<file path="config.mk">
export PLATFORM = ihp-sg13g2
export DESIGN_NAME = pkt_ctrl_mc
export DESIGN_NICKNAME = d
export VERILOG_FILES = /design/src/rtl/pkt_ctrl_pkg.sv /design/src/rtl/pkt_ctrl_mc_arb.sv /design/src/rtl/pkt_ctrl_mc.sv
export SDC_FILE = /design/constraint.sdc
export NUM_CORES = 1
export LEC_CHECK = 0
export BUFFER_PORTS_ARGS = -buffer_cell sg13g2_buf_2
export CAP_MARGIN = 20
export CORE_MARGIN = 30
export CORE_UTILIZATION = 47
export DETAILED_ROUTE_END_ITERATION = 16
export GPL_TIMING_DRIVEN = 0
export PLACE_DENSITY = 0.77
export SLEW_MARGIN = 20
export SYNTH_ARGS = -nofsm -noshare
export SYNTH_HDL_FRONTEND = slang
export SYNTH_SLANG_ARGS = --single-unit
</file>
<file path="constraint.sdc">
create_clock -name clk -period 1.3 [get_ports clk]
set_clock_uncertainty 0.2 [all_clocks]
set_input_delay 0 -clock clk [delete_from_list [all_inputs] [get_ports clk]]
set_output_delay 0 -clock clk [all_outputs]
set_load 0.1 [all_outputs]
</file>
<file path="src/rtl/pkt_ctrl_pkg.sv">
// Shared types and defaults for the packet transaction controller.
package pkt_ctrl_pkg;

  typedef enum logic [1:0] {IDLE, READ, PROC, WRITE} pkt_state_t;

  localparam int DEF_N_CH        = 4;
  localparam int DEF_PROC_CYCLES = 3;
  localparam int DEF_TIMEOUT     = 255;
  localparam int DEF_CNT_W       = 16;

  // Bits needed to hold 0..n-1; never below 1.
  function automatic int clog2w(input int n);
    return (n <= 2) ? 1 : $clog2(n);
  endfunction

endpackage

</file>
<file path="src/rtl/pkt_ctrl_mc_arb.sv">
// Combinational round-robin pick: first requester strictly after ptr, wrapping.
module pkt_rr_arb
  import pkt_ctrl_pkg::*;
#(
  parameter int N_CH  = DEF_N_CH,
  parameter int IDX_W = clog2w(N_CH)
) (
  input  logic [N_CH-1:0]  req,
  input  logic [IDX_W-1:0] ptr,
  input  logic             en,
  output logic [N_CH-1:0]  gnt,
  output logic [IDX_W-1:0] idx,
  output logic             vld
);

  int j;

  always_comb begin
    gnt = '0;
    idx = '0;
    vld = 1'b0;
    j   = 0;
    if (en) begin
      for (int i = 1; i <= N_CH; i++) begin
        j = (int'(ptr) + i) % N_CH;
        if (!vld && req[j]) begin
          vld    = 1'b1;
          gnt[j] = 1'b1;
          idx    = IDX_W'(j);
        end
      end
    end
  end

endmodule

</file>
<file path="src/rtl/pkt_ctrl_mc.sv">
// Multi-channel READ->PROC->WRITE packet controller with round-robin grant.
// Optional READ abort on stall is enabled by defining PKT_CTRL_TIMEOUT_EN.
module pkt_ctrl_mc
  import pkt_ctrl_pkg::*;
#(
  parameter int N_CH        = DEF_N_CH,
  parameter int PROC_CYCLES = DEF_PROC_CYCLES,
  parameter int TIMEOUT     = DEF_TIMEOUT,
  parameter int CNT_W       = DEF_CNT_W
) (
  input  logic                    clk,
  input  logic                    reset,
  input  logic [N_CH-1:0]         req,
  output logic [N_CH-1:0]         grant,
  output logic [$clog2(N_CH)-1:0] active_ch,
  output logic                    rd_ctrl,
  input  logic                    rd_valid,
  output logic                    wr_ctrl,
  input  logic                    wr_ready,
  output logic                    commit,
  output logic                    busy,
  output logic                    timeout_err,
  output logic [CNT_W-1:0]        pkt_count,
  output logic [CNT_W-1:0]        drop_count
);

  localparam int IDX_W = $clog2(N_CH);
  localparam int PC_W  = clog2w(PROC_CYCLES);

  pkt_state_t       state_q, state_d;
  logic [N_CH-1:0]  grant_q, grant_d;
  logic [IDX_W-1:0] active_q, active_d;
  logic [IDX_W-1:0] ptr_q, ptr_d;
  logic [PC_W-1:0]  pc_q, pc_d;
  logic [CNT_W-1:0] pkt_q, pkt_d;

  logic [N_CH-1:0]  arb_gnt;
  logic [IDX_W-1:0] arb_idx;
  logic             arb_vld;

  pkt_rr_arb #(.N_CH(N_CH), .IDX_W(IDX_W)) u_arb (
    .req (req),
    .ptr (ptr_q),
    .en  (state_q == IDLE),
    .gnt (arb_gnt),
    .idx (arb_idx),
    .vld (arb_vld)
  );

`ifdef PKT_CTRL_TIMEOUT_EN
  localparam int WAIT_W = clog2w(TIMEOUT);
  logic [WAIT_W-1:0] wait_q, wait_d;
  logic [CNT_W-1:0]  drop_q, drop_d;
  logic              terr_q, terr_d;
`endif

  always_comb begin
    state_d  = state_q;
    grant_d  = grant_q;
    active_d = active_q;
    ptr_d    = ptr_q;
    pc_d     = pc_q;
    pkt_d    = pkt_q;
`ifdef PKT_CTRL_TIMEOUT_EN
    wait_d   = '0;
    drop_d   = drop_q;
    terr_d   = 1'b0;
`endif
    case (state_q)
      IDLE: begin
        if (arb_vld) begin
          state_d  = READ;
          grant_d  = arb_gnt;
          active_d = arb_idx;
          ptr_d    = arb_idx;
        end
      end
      READ: begin
        // rd_valid takes priority over an expiring wait
        if (rd_valid) begin
          state_d = PROC;
          pc_d    = PC_W'(PROC_CYCLES - 1);
        end
`ifdef PKT_CTRL_TIMEOUT_EN
        else if (wait_q == WAIT_W'(TIMEOUT - 1)) begin
          state_d = IDLE;
          grant_d = '0;
          terr_d  = 1'b1;
          drop_d  = (drop_q == '1) ? drop_q : drop_q + CNT_W'(1);
        end else begin
          wait_d = wait_q + WAIT_W'(1);
        end
`endif
      end
      PROC: begin
        if (pc_q == '0) state_d = WRITE;
        else            pc_d    = pc_q - PC_W'(1);
      end
      WRITE: begin
        if (wr_ready) begin
          state_d = IDLE;
          grant_d = '0;
          pkt_d   = (pkt_q == '1) ? pkt_q : pkt_q + CNT_W'(1);
        end
      end
      default: state_d = IDLE;
    endcase
  end

  always_ff @(posedge clk or negedge reset) begin
    if (!reset) begin
      state_q  <= IDLE;
      grant_q  <= '0;
      active_q <= '0;
      ptr_q    <= IDX_W'(N_CH - 1);
      pc_q     <= '0;
      pkt_q    <= '0;
`ifdef PKT_CTRL_TIMEOUT_EN
      wait_q   <= '0;
      drop_q   <= '0;
      terr_q   <= 1'b0;
`endif
    end else begin
      state_q  <= state_d;
      grant_q  <= grant_d;
      active_q <= active_d;
      ptr_q    <= ptr_d;
      pc_q     <= pc_d;
      pkt_q    <= pkt_d;
`ifdef PKT_CTRL_TIMEOUT_EN
      wait_q   <= wait_d;
      drop_q   <= drop_d;
      terr_q   <= terr_d;
`endif
    end
  end

  assign grant     = grant_q;
  assign active_ch = active_q;
  assign rd_ctrl   = (state_q == READ);
  assign wr_ctrl   = (state_q == WRITE);
  assign busy      = (state_q != IDLE);
  assign commit    = wr_ctrl & wr_ready;
  assign pkt_count = pkt_q;

`ifdef PKT_CTRL_TIMEOUT_EN
  assign timeout_err = terr_q;
  assign drop_count  = drop_q;
`else
  logic unused_cfg;
  assign unused_cfg  = (TIMEOUT > 0);
  assign timeout_err = 1'b0;
  assign drop_count  = '0;
`endif

endmodule

</file>
<file path="ihp-sg13g2_excerpts/config.mk">
# From ihp-sg13g2/config.mk (excerpt)
# A value set with ?= is a default, which the design's own settings replace.
export DONT_USE_CELLS += \
sg13g2_lgcp_1 \
sg13g2_sighold \
sg13g2_slgcp_1 \
sg13g2_dfrbp_2
export CORE_MARGIN ?= 17.5
export PLACE_DENSITY ?= 0.65
export MIN_ROUTING_LAYER    ?= Metal2
export MAX_ROUTING_LAYER    ?= Metal5
</file>
<file path="ihp-sg13g2_excerpts/tech.lef">
# From ihp-sg13g2/lef/sg13g2_tech.lef (excerpt)
LAYER Metal2
  TYPE ROUTING ;
  DIRECTION VERTICAL ;
  PITCH 0.48 ;
  WIDTH 0.20 ;
END Metal2
LAYER Metal3
  TYPE ROUTING ;
  DIRECTION HORIZONTAL ;
  PITCH 0.42 ;
  WIDTH 0.20 ;
END Metal3
LAYER Metal4
  TYPE ROUTING ;
  DIRECTION VERTICAL ;
  PITCH 0.48 ;
  WIDTH 0.20 ;
END Metal4
LAYER Metal5
  TYPE ROUTING ;
  DIRECTION HORIZONTAL ;
  PITCH 0.42 ;
  WIDTH 0.20 ;
END Metal5
# From ihp-sg13g2/lef/sg13g2_stdcell.lef (excerpt)
SITE CoreSite
  CLASS CORE ;
  SIZE 0.48 BY 3.78 ;
END CoreSite
</file>
<file path="ihp-sg13g2_excerpts/setRC.tcl">
# From ihp-sg13g2/setRC.tcl (excerpt)
# kohm/um and pF/um, for estimates until the routed wires are extracted.
set_layer_rc -layer Metal2 -resistance 2.53519E-03 -capacitance 1.69121E-04
set_layer_rc -layer Metal3 -resistance 1.54329E-03 -capacitance 1.82832E-04
set_layer_rc -layer Metal4 -resistance 6.31424E-04 -capacitance 1.66454E-04
set_layer_rc -layer Metal5 -resistance 6.84051E-04 -capacitance 8.57431E-05
set_wire_rc -signal -resistance 2.07259E-03 -capacitance 1.73072E-04
set_wire_rc -clock -resistance 2.48603E-03 -capacitance 1.44812E-04
</file>
<file path="ihp-sg13g2_excerpts/cells.lib">
/* Parts of the Liberty data used for synthesis and timing (excerpt, values as in the source). It
   holds, for a selection of cell families, the type with the most instances after synthesis of the
   first run. It also covers part of the worst setup path after synthesis of the first run. Some of
   that path's arcs have their delay table, in full. Further tables are examples, with their first
   few index points only. Everything else is left out. */
/* ihp-sg13g2/lib/sg13g2_stdcell_typ_1p20V_25C.lib */
library (sg13g2_stdcell_typ_1p20V_25C) {
  delay_model : table_lookup;
  capacitive_load_unit (1,pf);
  leakage_power_unit : "1pW";
  time_unit : "1ns";
  voltage_unit : "1V";
  nom_temperature : 25;
  nom_voltage : 1.2;
  operating_conditions (sg13g2_stdcell_typ_1p20V_25C) {
    process : 1;
    temperature : 25;
    voltage : 1.2;
  }
  lu_table_template (TIMING_DELAY_7x7ds1) {
    variable_1 : input_net_transition;
    variable_2 : total_output_net_capacitance;
  }
  power_lut_template (passive_POWER_7x1ds1) {
    variable_1 : input_transition_time;
  }
  cell (sg13g2_a21oi_1) {
    area : 9.072;
    cell_leakage_power : 114.477;
    pin (Y) {
      direction : "output";
      function : "!((A1*A2)+B1)";
    }
    pin (A1) {
      direction : "input";
      capacitance : 0.00301392;
      rise_capacitance : 0.00298592;
      fall_capacitance : 0.00304192;
    }
    pin (A2) {
      direction : "input";
      capacitance : 0.00304949;
      rise_capacitance : 0.00309582;
      fall_capacitance : 0.00300316;
    }
    pin (B1) {
      direction : "input";
      capacitance : 0.00287829;
      rise_capacitance : 0.0029488;
      fall_capacitance : 0.00280779;
    }
  }
  cell (sg13g2_and4_1) {
    area : 14.5152;
    pin (X) {
      direction : "output";
      function : "(A*B*C*D)";
      timing () {
        related_pin : "B";
        timing_sense : positive_unate;
        timing_type : combinational;
        cell_rise (TIMING_DELAY_7x7ds1) {
          index_1 ("0.0186, 0.0966, 0.174, 0.3294, 0.6408, 1.263, 2.5074");
          index_2 ("0.001, 0.0234, 0.039, 0.0648, 0.108, 0.18, 0.3");
          values ( \
            "0.127583, 0.210797, 0.255763, 0.328406, 0.44857, 0.647727, 0.979931", \
            "0.157046, 0.240545, 0.285983, 0.35858, 0.478557, 0.678141, 1.0117", \
            "0.18056, 0.26552, 0.311143, 0.383898, 0.504006, 0.703886, 1.036", \
            "0.217087, 0.304998, 0.350972, 0.42413, 0.544678, 0.744496, 1.07682", \
            "0.270831, 0.3647, 0.411112, 0.48413, 0.604255, 0.804193, 1.13718", \
            "0.345623, 0.453648, 0.501508, 0.574126, 0.69408, 0.894551, 1.22651", \
            "0.453219, 0.583462, 0.636456, 0.712449, 0.833553, 1.03429, 1.36555" \
          );
        }
      }
    }
    pin (A) {
      direction : "input";
      capacitance : 0.00236977;
      rise_capacitance : 0.0023564;
      fall_capacitance : 0.00238314;
    }
    pin (B) {
      direction : "input";
      capacitance : 0.00249579;
      rise_capacitance : 0.00253026;
      fall_capacitance : 0.00246131;
    }
    pin (C) {
      direction : "input";
      capacitance : 0.00249119;
      rise_capacitance : 0.00253497;
      fall_capacitance : 0.00244741;
    }
    pin (D) {
      direction : "input";
      capacitance : 0.00249915;
      rise_capacitance : 0.00255237;
      fall_capacitance : 0.00244592;
    }
  }
  cell (sg13g2_buf_1) {
    area : 7.2576;
    cell_leakage_power : 110.317;
    pin (X) {
      direction : "output";
      function : "A";
    }
    pin (A) {
      direction : "input";
      capacitance : 0.00226339;
      rise_capacitance : 0.00229273;
      fall_capacitance : 0.00223405;
    }
  }
  cell (sg13g2_dfrbpq_1) {
    area : 48.9888;
    cell_leakage_power : 510.516;
    pin (Q) {
      direction : "output";
      function : "IQ";
    }
    pin (CLK) {
      direction : "input";
      capacitance : 0.00276968;
      rise_capacitance : 0.00296935;
      fall_capacitance : 0.00253673;
      internal_power () {
        rise_power (passive_POWER_7x1ds1) {
          index_1 ("0.0186, 0.0966, 0.174");
          values ( \
            "0.0110468, 0.0106605, 0.0106869" \
          );
        }
      }
    }
    pin (D) {
      direction : "input";
      capacitance : 0.00141962;
      rise_capacitance : 0.00140953;
      fall_capacitance : 0.00142972;
    }
    pin (RESET_B) {
      direction : "input";
      capacitance : 0.00508666;
      rise_capacitance : 0.00509659;
      fall_capacitance : 0.00507838;
    }
    ff (IQ,IQN) {
      clear : "RESET_B'";
      clocked_on : "CLK";
      next_state : "D";
    }
  }
  cell (sg13g2_nand4_1) {
    area : 10.8864;
    pin (Y) {
      direction : "output";
      function : "!(A*B*C*D)";
      timing () {
        related_pin : "D";
        timing_sense : negative_unate;
        timing_type : combinational;
        cell_fall (TIMING_DELAY_7x7ds1) {
          index_1 ("0.0186, 0.0966, 0.174, 0.3294, 0.6408, 1.263, 2.5074");
          index_2 ("0.001, 0.0234, 0.039, 0.0648, 0.108, 0.18, 0.3");
          values ( \
            "0.0829563, 0.26089, 0.383439, 0.585524, 0.924268, 1.4886, 2.429", \
            "0.108794, 0.289985, 0.412895, 0.615797, 0.954387, 1.51909, 2.45905", \
            "0.1265, 0.313436, 0.436884, 0.639755, 0.978807, 1.54337, 2.48389", \
            "0.15249, 0.354015, 0.480567, 0.684932, 1.02435, 1.58912, 2.53059", \
            "0.187634, 0.422377, 0.557601, 0.77073, 1.11463, 1.68012, 2.62139", \
            "0.228723, 0.531543, 0.685669, 0.918641, 1.28188, 1.86062, 2.80524", \
            "0.284925, 0.693449, 0.885356, 1.15815, 1.56272, 2.18255, 3.1595" \
          );
        }
      }
    }
    pin (A) {
      direction : "input";
      capacitance : 0.00287103;
      rise_capacitance : 0.00290247;
      fall_capacitance : 0.00283958;
    }
    pin (B) {
      direction : "input";
      capacitance : 0.00301034;
      rise_capacitance : 0.00310698;
      fall_capacitance : 0.00291369;
    }
    pin (C) {
      direction : "input";
      capacitance : 0.00302907;
      rise_capacitance : 0.00313842;
      fall_capacitance : 0.00291972;
    }
    pin (D) {
      direction : "input";
      capacitance : 0.00299934;
      rise_capacitance : 0.00312127;
      fall_capacitance : 0.00287742;
    }
  }
}
</file>
[Cells and area after synthesis of the first run, for the excerpt's cell types]
Instances and area
  dfrbpq_1: count 28, area of all instances 1371.7 µm²
  buf_1: count 22, area of all instances 159.7 µm²
  a21oi_1: count 18, area of all instances 163.3 µm²
  nand4_1: count 6, area of all instances 65.3 µm²
  and4_1: count 1, area of all instances 14.5 µm²
  other types (21): count 109, area of all instances 1014.2 µm²
  total: count 184, area of all instances 2788.7 µm²

[Cell delays on the worst setup path before layout of the first run]
OpenSTA, ideal clock, no wires.
Launch
  kind: register -> register
  clock arrival at the launching flip-flop: 0.0000 ns
Arcs
  dfrbpq_1: timing arc CLK -> Q, transitions rise -> rise, input transition 0.0000 ns, fanout 5, load 0.1107 pF, arc delay 0.4546 ns
  and4_1: timing arc B -> X, transitions rise -> rise, input transition 0.4530 ns, fanout 1, load 0.0031 pF, arc delay 0.2470 ns
  nand4_1: timing arc D -> Y, transitions rise -> fall, input transition 0.0508 ns, fanout 1, load 0.0036 pF, arc delay 0.1140 ns
  buf_4: timing arc A -> X, transitions fall -> fall, input transition 0.1332 ns, fanout 7, load 0.0234 pF, arc delay 0.1275 ns
  nor3_2: timing arc B -> Y, transitions fall -> rise, input transition 0.0366 ns, fanout 5, load 0.0176 pF, arc delay 0.1447 ns
  nand4_1: timing arc D -> Y, transitions rise -> fall, input transition 0.1488 ns, fanout 1, load 0.0051 pF, arc delay 0.1543 ns
  xnor2_1: timing arc B -> Y, transitions fall -> fall, input transition 0.1602 ns, fanout 1, load 0.0014 pF, arc delay 0.1228 ns
At the end point
  arrival: 1.3650 ns
  data required time: 0.9624 ns
  slack: -0.4026 ns

==> impl_metrics.env, run 1 <==
export IMPL_clk_pin_slew_ps=50
export IMPL_grt_use_total=0.0425
export IMPL_hold_viol_final=0
export IMPL_power_w=0.00381
export IMPL_nNetsFinal=279
export IMPL_post_route_period_util=0.981
export IMPL_portBuffers=31
export IMPL_final_cell_mix="buf_1 (45), buf_2 (35), tielo (17), dfrbpq_2 (17)"
export IMPL_chipHeight_um=137
export IMPL_slew_headroom=0.906
export IMPL_synth_cell_type_count=26
export IMPL_cellPowerDensity_mw_per_mm2=1030
export IMPL_drv_fanout=0
export IMPL_worstPathRequired_ps=1180
export IMPL_slew_violations=0
export IMPL_start_util=0.483
export IMPL_cts_sinks=28
export IMPL_critPathSlowestCell="dfrbpq_2"
export IMPL_clk_latency_ps=200
export IMPL_io_pins=51
export IMPL_dr_total_vias=1386
export IMPL_tightest_slew_ps=237
export IMPL_worst_path_buf_inv=1
export IMPL_post_drt_wl_per_cell_um=22.3
export IMPL_area_growth_syn_to_layout_pct=32.2
export IMPL_antenna_found_initial=0
export IMPL_grt_max_degree=9
export IMPL_worst_setup_path_type="flip-flop to flip-flop"
export IMPL_well_tap_count=0
export IMPL_clock_root_buffer="buf_4"
export IMPL_via_per_inst=5.11
export IMPL_ys_warn_count=1
export IMPL_htreeDepth=2
export IMPL_avgSynthCellArea_um2=15.2
export IMPL_worstPathCellList="and4_1 -> nand4_1 -> buf_4 -> nor3_2 -> nand4_1 -> xnor2_1"
export IMPL_min_period_ps=1270
export IMPL_status="completed"
export IMPL_arrival_ps=1160
export IMPL_core_rowCount=20
export IMPL_final_layout_size_suffix_gt1_frac=0.277
export IMPL_netlist_area_mm2=0.00279
export IMPL_syn_instance_count=184
export IMPL_grt_setup_unrepaired="true"
export IMPL_path_max_fanout=5
export IMPL_path_delay_family="simple AND/OR/NAND/NOR gates"
export IMPL_first_iter_violations=45
export IMPL_ant_nets=0
export IMPL_gp_congestion=0.554
export IMPL_fill_cells=292
export IMPL_end_kind="flip-flop"
export IMPL_clk_path_buf_depth=2
export IMPL_setup_tns_final_ps=0
export IMPL_drcViolationCount=0
export IMPL_cts_made_buffers=5
export IMPL_cts_tree="built"
export IMPL_yosysSeqAreaShare=0.492
export IMPL_finalNonFillerCells=271
export IMPL_num_antenna_cells=0
export IMPL_p_leak_nw=154
export IMPL_overflow=0
export IMPL_slowest_delay_ps=190
export IMPL_dpl_hpwl_um=4670
export IMPL_grt_pass1_vias=1441
export IMPL_ir_worst_vdd_v=0.00396
export IMPL_fmaxAchievable_mhz=784
export IMPL_finalWirelength_um=6040
export IMPL_finalSetupViolCount=0
export IMPL_synth_seq_cells=28
export IMPL_placed_area_mm2=0.00333
export IMPL_final_common_cell="buf_1"
export IMPL_die_x_um=137
export IMPL_hold_class="primary input to flip-flop"
export IMPL_grt_pass1_wl_um=9180
export IMPL_drt_pass1_iterations=4
export IMPL_max_cap_viol_count=0
export IMPL_cpMostUsedCell="nand4_1"
export IMPL_dp_cells=243
export IMPL_cp_start_kind="flip-flop"
export IMPL_synthFlopType="dfrbpq_1"
export IMPL_final_area_mm2=0.00369
export IMPL_core_mm2=0.00577
export IMPL_die_area_mm2=0.0188
-- report_power, final --
group	internal [W]	total, W	switching [W]
Clock	0.000160	0.000339	0.000179
Sequential	0.00154	0.00166	0.000121
Combinational	0.000485	0.00181	0.00133
-- area by class of cell --
| class | count | area (µm²) | area share |
|---|---|---|---|
| Buffer | 25 | 223 | 0.0605 |
| Clock buffer | 7 | 87.1 | 0.0236 |
| Inverter | 8 | 54.4 | 0.0148 |
| Multi-Input combinational cell | 122 | 1200 | 0.325 |
| Sequential cell | 28 | 1400 | 0.380 |
| Tie cell | 17 | 123 | 0.0335 |
| Timing Repair Buffer | 64 | 597 | 0.162 |
-- state kept, by name, indices dropped and copies added, names as in the netlist --
name       flops
pc_q           2
ptr_q          2
state_q        2
active_ch      2
grant          4
pkt_count     16
-- cell usage after synthesis, types with 2 or more instances --
library cell | instances | share of area
and2_1 | 6 | 0.020
xor2_1 | 2 | 0.010
buf_1 | 22 | 0.057
xnor2_1 | 5 | 0.026
inv_1 | 8 | 0.016
or2_1 | 4 | 0.013
nand2b_1 | 5 | 0.016
a21o_1 | 3 | 0.014
buf_8 | 2 | 0.017
nor2_1 | 18 | 0.047
nor2b_1 | 9 | 0.029
dfrbpq_1 | 28 | 0.49
nor3_1 | 4 | 0.013
nand4_1 | 6 | 0.023
nand2_1 | 12 | 0.031
o21ai_1 | 16 | 0.052
nand3_1 | 7 | 0.023
nor3_2 | 2 | 0.012
a21oi_1 | 18 | 0.059
-- kinds of logic after synthesis --
| family | after synthesis | synth area share |
|---|---|---|
| and+or+nand+nor | 76 | 0.241 |
| AOI/OAI and AO/OA | 39 | 0.133 |
| buffers and inverters | 33 | 0.0950 |
| DFF | 28 | 0.492 |
| xor gates and xnor gates | 7 | 0.0364 |
| other | 1 | 0.00260 |
-- repair_timing --
action,CTS,global route
hold buffers,7,0
setup endpoints to repair,14,22
pin swaps,6,9
hold endpoints to repair,13,0
resized for setup,3,10
setup buffers,12,6
-- through the flow --
step	hold WS, ps	worst slack (ps)	util
detailed placement	-0.00748	-188	0.578
CTS	23.3	-5.03	0.629
global placement	0.710	-33.8	0.563
global route	47.4	-83.3	0.639
floorplan	-103	-153	-
finish	28.9	25.1	0.639
-- path summary, 6_finish.rpt --
check,start,endpoint,slack [ps],cells past startpoint
setup reg to reg,pkt_count[0]$_DFFE_PN0P_,pkt_count[10]$_DFFE_PN0P_,30,6
min in group asynchronous,reset,state_q[0]$_DFFE_PN0P_,260,3
hold / removal,req[1],active_ch[1]$_DFFE_PN0P_,30,5
hold reg to reg,pkt_count[13]$_DFFE_PN0P_,pkt_count[13]$_DFFE_PN0P_,90,1
setup / recovery,pkt_count[0]$_DFFE_PN0P_,pkt_count[10]$_DFFE_PN0P_,30,6
max in group asynchronous,reset,pkt_count[15]$_DFFE_PN0P_,200,5
-- worst register-to-register path, stage by stage, from the launching register on --
cell	delay, ps
dfrbpq_2	190
and4_1	160
nand4_1	90
buf_4	110
nor3_2	150
nand4_1	140
xnor2_1	110
-- routing by layer --
layer | GRT usage | vias up | wire (µm)
Metal2 | 0.105 | 604 | 3250
Metal4 | 0 | 0 | 27
Metal3 | 0.0692 | 6 | 2760
Metal1 | - | 776 | -
Metal5 | 0 | - | 0
Power figures use the tool's default switching activity.
==> run 2: changes to the inputs <==
--- a/config.mk
+++ b/config.mk
@@ -11,6 +11,7 @@
 export CORE_UTILIZATION = 47
 export DETAILED_ROUTE_END_ITERATION = 16
 export GPL_TIMING_DRIVEN = 0
+export MAX_ROUTING_LAYER = Metal4
 export PLACE_DENSITY = 0.77
 export SLEW_MARGIN = 20
 export SYNTH_ARGS = -nofsm -noshare
==> run 2 against run 1 <==
  * Flip-flop and latch count did not move
  * Core utilization did not move
  * Sequential share of layout area did not move
  * Clock power barely moved
  * Worst hold slack got worse by 6.9 ps
  * Count of clock-buffer cells in the layout did not move
  * First-iteration DRC count rose by 4.4%
  * Non-clock buffer count did not move
  * Final cell count did not move
  * Largest cell class unchanged
==> impl_metrics.env, run 2 (synthesis gave the netlist of run 1 again) <==
export IMPL_cellPowerDensity_mw_per_mm2=1030
export IMPL_setup_tns_final_ps=0
export IMPL_metal4WireLength_um=59
export IMPL_core_rowCount=20
export IMPL_drcViolationCount=0
export IMPL_worstPathRequired_ps=1180
export IMPL_chipHeight_um=137
export IMPL_gp_congestion=0.690
export IMPL_antenna_found_initial=0
export IMPL_clock_root_buffer="buf_4"
export IMPL_p_leak_nw=154
export IMPL_clk_latency_ps=200
export IMPL_path_max_fanout=5
export IMPL_die_x_um=137
export IMPL_cpMostUsedCell="nand4_1"
export IMPL_reg2reg_from="pkt_count[0]$_DFFE_PN0P_"
export IMPL_num_antenna_cells=0
export IMPL_ir_worst_vdd_v=0.00396
export IMPL_core_mm2=0.00577
export IMPL_worstPathCellList="and4_1 -> nand4_1 -> buf_4 -> nor3_2 -> nand4_1 -> xnor2_1"
export IMPL_tightest_slew_ps=232
export IMPL_dpl_worst_slack_ps=-188
export IMPL_fmaxAchievable_mhz=785
export IMPL_well_tap_count=0
export IMPL_grt_setup_unrepaired="true"
export IMPL_critPathSlowestCell="dfrbpq_2"
export IMPL_via_per_inst=5.17
export IMPL_layout_setup_ws_ps=26.8
export IMPL_dr_total_vias=1401
export IMPL_htreeDepth=2
export IMPL_max_cap_viol_count=0
export IMPL_hold_viol_final=0
export IMPL_nNetsFinal=279
export IMPL_slowest_delay_ps=190
export IMPL_min_period_ps=1270
export IMPL_min_from="req[1]"
export IMPL_largest_reg_flops=16
export IMPL_drv_fanout=0
export IMPL_grt_use_total=0.0591
export IMPL_slew_headroom=0.907
export IMPL_start_util=0.483
export IMPL_io_pins=51
export IMPL_hold_class="primary input to flip-flop"
export IMPL_grt_pass1_wl_um=9200
export IMPL_final_common_cell="buf_1"
export IMPL_final_area_mm2=0.00369
export IMPL_die_area_mm2=0.0188
export IMPL_fill_cells=292
export IMPL_metal2_length_um=3220
export IMPL_finalWirelength_um=6040
export IMPL_ant_nets=0
export IMPL_cts_tree="built"
export IMPL_post_route_period_util=0.979
export IMPL_grt_pass1_vias=1449
export IMPL_final_cell_mix="buf_1 (45), buf_2 (35), tielo (17), dfrbpq_2 (17)"
export IMPL_dr_wl_metal3_um=2750
export IMPL_drt_pass1_iterations=4
export IMPL_finalNonFillerCells=271
export IMPL_portBuffers=31
export IMPL_overflow=0
export IMPL_clk_pin_slew_ps=50
export IMPL_dpl_hpwl_um=4670
export IMPL_finalSetupViolCount=0
export IMPL_slew_violations=0
export IMPL_cts_sinks=28
export IMPL_final_util=0.639
export IMPL_dp_cells=243
export IMPL_clk_path_buf_depth=2
export IMPL_end_kind="flip-flop"
export IMPL_area_growth_syn_to_layout_pct=32.2
export IMPL_status="completed"
export IMPL_first_iter_violations=47
export IMPL_cp_start_kind="flip-flop"
export IMPL_post_drt_wl_per_cell_um=22.3
export IMPL_placed_area_mm2=0.00333
export IMPL_arrival_ps=1160
export IMPL_worst_setup_path_type="flip-flop to flip-flop"
export IMPL_grt_max_degree=9
export IMPL_cts_made_buffers=5
export IMPL_final_layout_size_suffix_gt1_frac=0.277
export IMPL_worstSetupStartpoint="pkt_count[0]$_DFFE_PN0P_"
## run 2: cell counts in the layout (fill, tap and decap cells not counted)
Identical to the previous run, type by type.
## run 2: area by class of cell
| type | count | area, µm² | share of cell area |
|---|---|---|---|
| buffer | 25 | 223 | 0.0605 |
| clock buffer | 7 | 87.1 | 0.0236 |
| inverter | 8 | 54.4 | 0.0148 |
| multi-input combinational | 122 | 1200 | 0.325 |
| sequential | 28 | 1400 | 0.380 |
| tie | 17 | 123 | 0.0335 |
| timing repair buffer | 64 | 597 | 0.162 |
## run 2: power breakdown
group	internal, W	switching (W)	total, W
Sequential	0.00154	0.000120	0.00166
Combinational	0.000485	0.00133	0.00181
Clock	0.000160	0.000179	0.000338
Total	0.00219	0.00163	0.00381
## run 2: timing repair
item	4_1_cts	5_1_grt
setup endpoints to repair	14	22
pin swaps	6	9
cloned	0	0
setup buffers	12	6
hold endpoints to repair	13	0
hold buffers	7	0
resized for setup	3	10
## run 2: final timing paths
kind	endpoint	slack, ps	cells past startpoint
min in group asynchronous	state_q[0]$_DFFE_PN0P_	260	3
min	active_ch[1]$_DFFE_PN0P_	20	5
max reg2reg	pkt_count[10]$_DFFE_PN0P_	30	6
max in group asynchronous	pkt_count[0]$_DFFE_PN0P_	210	5
min reg2reg	pkt_count[13]$_DFFE_PN0P_	90	1
max	pkt_count[10]$_DFFE_PN0P_	30	6
## run 2: per-layer routing
metal	GRT usage	share of wire	vias up
Metal5	-	0	-
Metal4	0	0.0098	0
Metal3	0.0692	0.46	14
Metal2	0.105	0.53	612
Metal1	-	-	775
## run 2: worst max-delay path, delay by kind of cell, from the launching register on
| family | cells | cell delay (ps) |
|---|---|---|
| xor gates and xnor gates | 1 | 110 |
| and+or+nand+nor | 4 | 540 |
| DFF | 1 | 190 |
| buffers and inverters | 1 | 110 |
## run 2: per-stage QoR
stage               power (W)  hold WS [ps]
floorplan             0.00306          -103
finish                0.00381          22.0
detailed placement    0.00343      -0.00748
global placement      0.00337         0.710
CTS                   0.00380          23.3
global route          0.00400          47.3
==> run 3: changes to the inputs <==
--- a/config.mk
+++ b/config.mk
@@ -11,6 +11,7 @@
 export CORE_UTILIZATION = 47
 export DETAILED_ROUTE_END_ITERATION = 16
 export GPL_TIMING_DRIVEN = 0
+export HOLD_SLACK_MARGIN = 0.15
 export MAX_ROUTING_LAYER = Metal4
 export PLACE_DENSITY = 0.77
 export SLEW_MARGIN = 20
==> run 3 against run 2 <==
  * The run now ends with hold timing unresolved
  * First-iteration DRC count grew 96%
  * Via count grew 6.7%
  * Clock power is essentially flat
  * Critical path type unchanged
  * Worst setup slack lost 26 ps
  * Count of clock-buffer cells in the layout is the same
  * Highest routed layer unchanged
  * Die area is the same
==> impl_metrics.env, run 3 (synthesis gave the netlist of run 1 again) <==
export IMPL_post_route_period_util=1.00
export IMPL_via_per_inst=5.19
export IMPL_final_cell_mix="buf_1 (48), buf_2 (34), dlygate4sd3_1 (22)"
export IMPL_slowest_delay_ps=190
export IMPL_well_tap_count=0
export IMPL_overflow=0
export IMPL_status="complete, but fails checks"
export IMPL_slew_headroom=0.906
export IMPL_antenna_found_initial=0
export IMPL_power_frac_seq=0.418
export IMPL_nNetsFinal=296
export IMPL_start_util=0.483
export IMPL_final_util=0.684
export IMPL_cp_start_kind="flip-flop"
export IMPL_chipHeight_um=137
export IMPL_intPower_w=0.00231
export IMPL_finalNonFillerCells=288
export IMPL_io_pins=51
export IMPL_gp_congestion=0.690
export IMPL_htreeDepth=2
export IMPL_max_cap_viol_count=0
export IMPL_p_leak_nw=144
export IMPL_tightest_slew_ps=235
export IMPL_post_drt_wl_per_cell_um=22.4
export IMPL_clock_root_buffer="buf_4"
export IMPL_hold_viol_final=2
export IMPL_worst_setup_path_type="flip-flop to flip-flop"
export IMPL_portBuffers=31
export IMPL_area_growth_syn_to_layout_pct=41.4
export IMPL_core_rowCount=20
export IMPL_arrival_ps=1180
export IMPL_dpl_hpwl_um=4670
export IMPL_cellPowerDensity_mw_per_mm2=1010
export IMPL_largest_reg_flops=16
export IMPL_final_layout_size_suffix_gt1_frac=0.257
export IMPL_power_w=0.00397
export IMPL_switching_share=0.418
export IMPL_num_antenna_cells=0
export IMPL_cts_sinks=28
export IMPL_final_common_cell="buf_1"
export IMPL_first_iter_violations=92
export IMPL_drcViolationCount=0
export IMPL_drv_fanout=0
export IMPL_hold_class="primary input to flip-flop"
export IMPL_finalSetupViolCount=0
export IMPL_fin_hold_ws_ps=-158
export IMPL_critPathSlowestCell="dfrbpq_2"
export IMPL_grt_pass1_vias=1569
export IMPL_cpMostUsedCell="nand4_1"
export IMPL_p_sw_w=0.00166
export IMPL_ant_nets=0
export IMPL_slew_violations=0
export IMPL_worstPathRequired_ps=1190
export IMPL_min_period_ps=1300
export IMPL_cts_tree="built"
export IMPL_violations="hold timing"
export IMPL_ir_worst_vdd_v=0.00458
export IMPL_end_kind="flip-flop"
export IMPL_dr_total_vias=1495
export IMPL_grt_use_total=0.0627
export IMPL_clk_latency_ps=200
export IMPL_clk_pin_slew_ps=50
export IMPL_drt_pass1_iterations=4
export IMPL_core_mm2=0.00577
export IMPL_dp_cells=243
export IMPL_worstPathCellList="and4_1 -> nand4_1 -> buf_4 -> nor3_2 -> nand4_1 -> xnor2_1"
export IMPL_comb_power_share=0.497
export IMPL_setup_tns_final_ps=0
export IMPL_path_max_fanout=5
export IMPL_fmaxAchievable_mhz=769
export IMPL_grt_pass1_wl_um=9850
export IMPL_grt_setup_unrepaired="true"
export IMPL_placed_area_mm2=0.00333
export IMPL_final_area_mm2=0.00394
export IMPL_finalWirelength_um=6450
export IMPL_cts_made_buffers=5
export IMPL_p_clk_frac=0.086
export IMPL_clk_path_buf_depth=2
export IMPL_die_x_um=137
export IMPL_grt_max_degree=9
export IMPL_die_area_mm2=0.0188
[run 3: cell types whose count changed in the layout (fill, tap and decap cells not counted)]
cell           before  now
dlygate4sd3_1       7   22
buf_2              35   34
buf_1              45   48
[run 3: metal layers]
layer   track usage  routed length (µm)  vias to the layer above
Metal1            -                   -                      809
Metal2        0.111                3470                      670
Metal3       0.0736                2940                       16
Metal4            0                  41                        0
Metal5            -                   0                        -
[run 3: cell type report]
class                           instances  area (µm²)
Inverter                                8        54.4
Buffer                                 25         221
Clock buffer                            7        87.1
Sequential cell                        28        1400
Tie cell                               17         123
Fill cell                             272        1830
Timing Repair Buffer                   81         856
Multi-Input combinational cell        122        1200
[run 3: through the flow]
step	setup WS [ps]	hold slack (ps)
2_1_floorplan	-153	-103
3_3_place_gp	-33.8	0.710
3_5_place_dp	-188	-0.00748
4_1_cts	-5.03	-168
5_1_grt	-76.6	-161
6_report	0.435	-158
[run 3: worst paths after layout]
check	end	startpoint	depth (start not counted)	slack (ps)
hold reg to reg	pkt_count[9]$_DFFE_PN0P_	pkt_count[9]$_DFFE_PN0P_	1	90
setup reg to reg	pkt_count[10]$_DFFE_PN0P_	pkt_count[0]$_DFFE_PN0P_	6	0.4
setup / recovery	pkt_count[10]$_DFFE_PN0P_	pkt_count[0]$_DFFE_PN0P_	6	0.4
min in group asynchronous	state_q[0]$_DFFE_PN0P_	reset	3	260
hold / removal	state_q[0]$_DFFE_PN0P_	wr_ready	4	-160
max in group asynchronous	pkt_count[0]$_DFFE_PN0P_	reset	5	200
[run 3: worst max-delay path, delay by kind of cell (launching register included)]
kind | cells | cell delay, ps
simple gates | 4 | 560
xor+xnor | 1 | 110
buf+inv | 1 | 110
flops | 1 | 190
[run 3: what timing repair did]
action,in CTS,in global routing
setup buffers,12,6
endpoints found under the hold margin,32,17
pin swaps,6,13
hold buffers,21,1
gates resized for setup,3,9
setup endpoints to repair,14,20
[run 3: power by group through the flow]
stage / clock, W / combinational (W) / sequential (W)
6_report: 0.000341 / 0.00197 / 0.00166
5_1_grt: 0.000376 / 0.00210 / 0.00168
4_1_cts: 0.000347 / 0.00191 / 0.00165
3_5_place_dp: 0 / 0.00174 / 0.00169
3_3_place_gp: 0 / 0.00170 / 0.00168
2_1_floorplan: 0 / 0.000814 / 0.00225
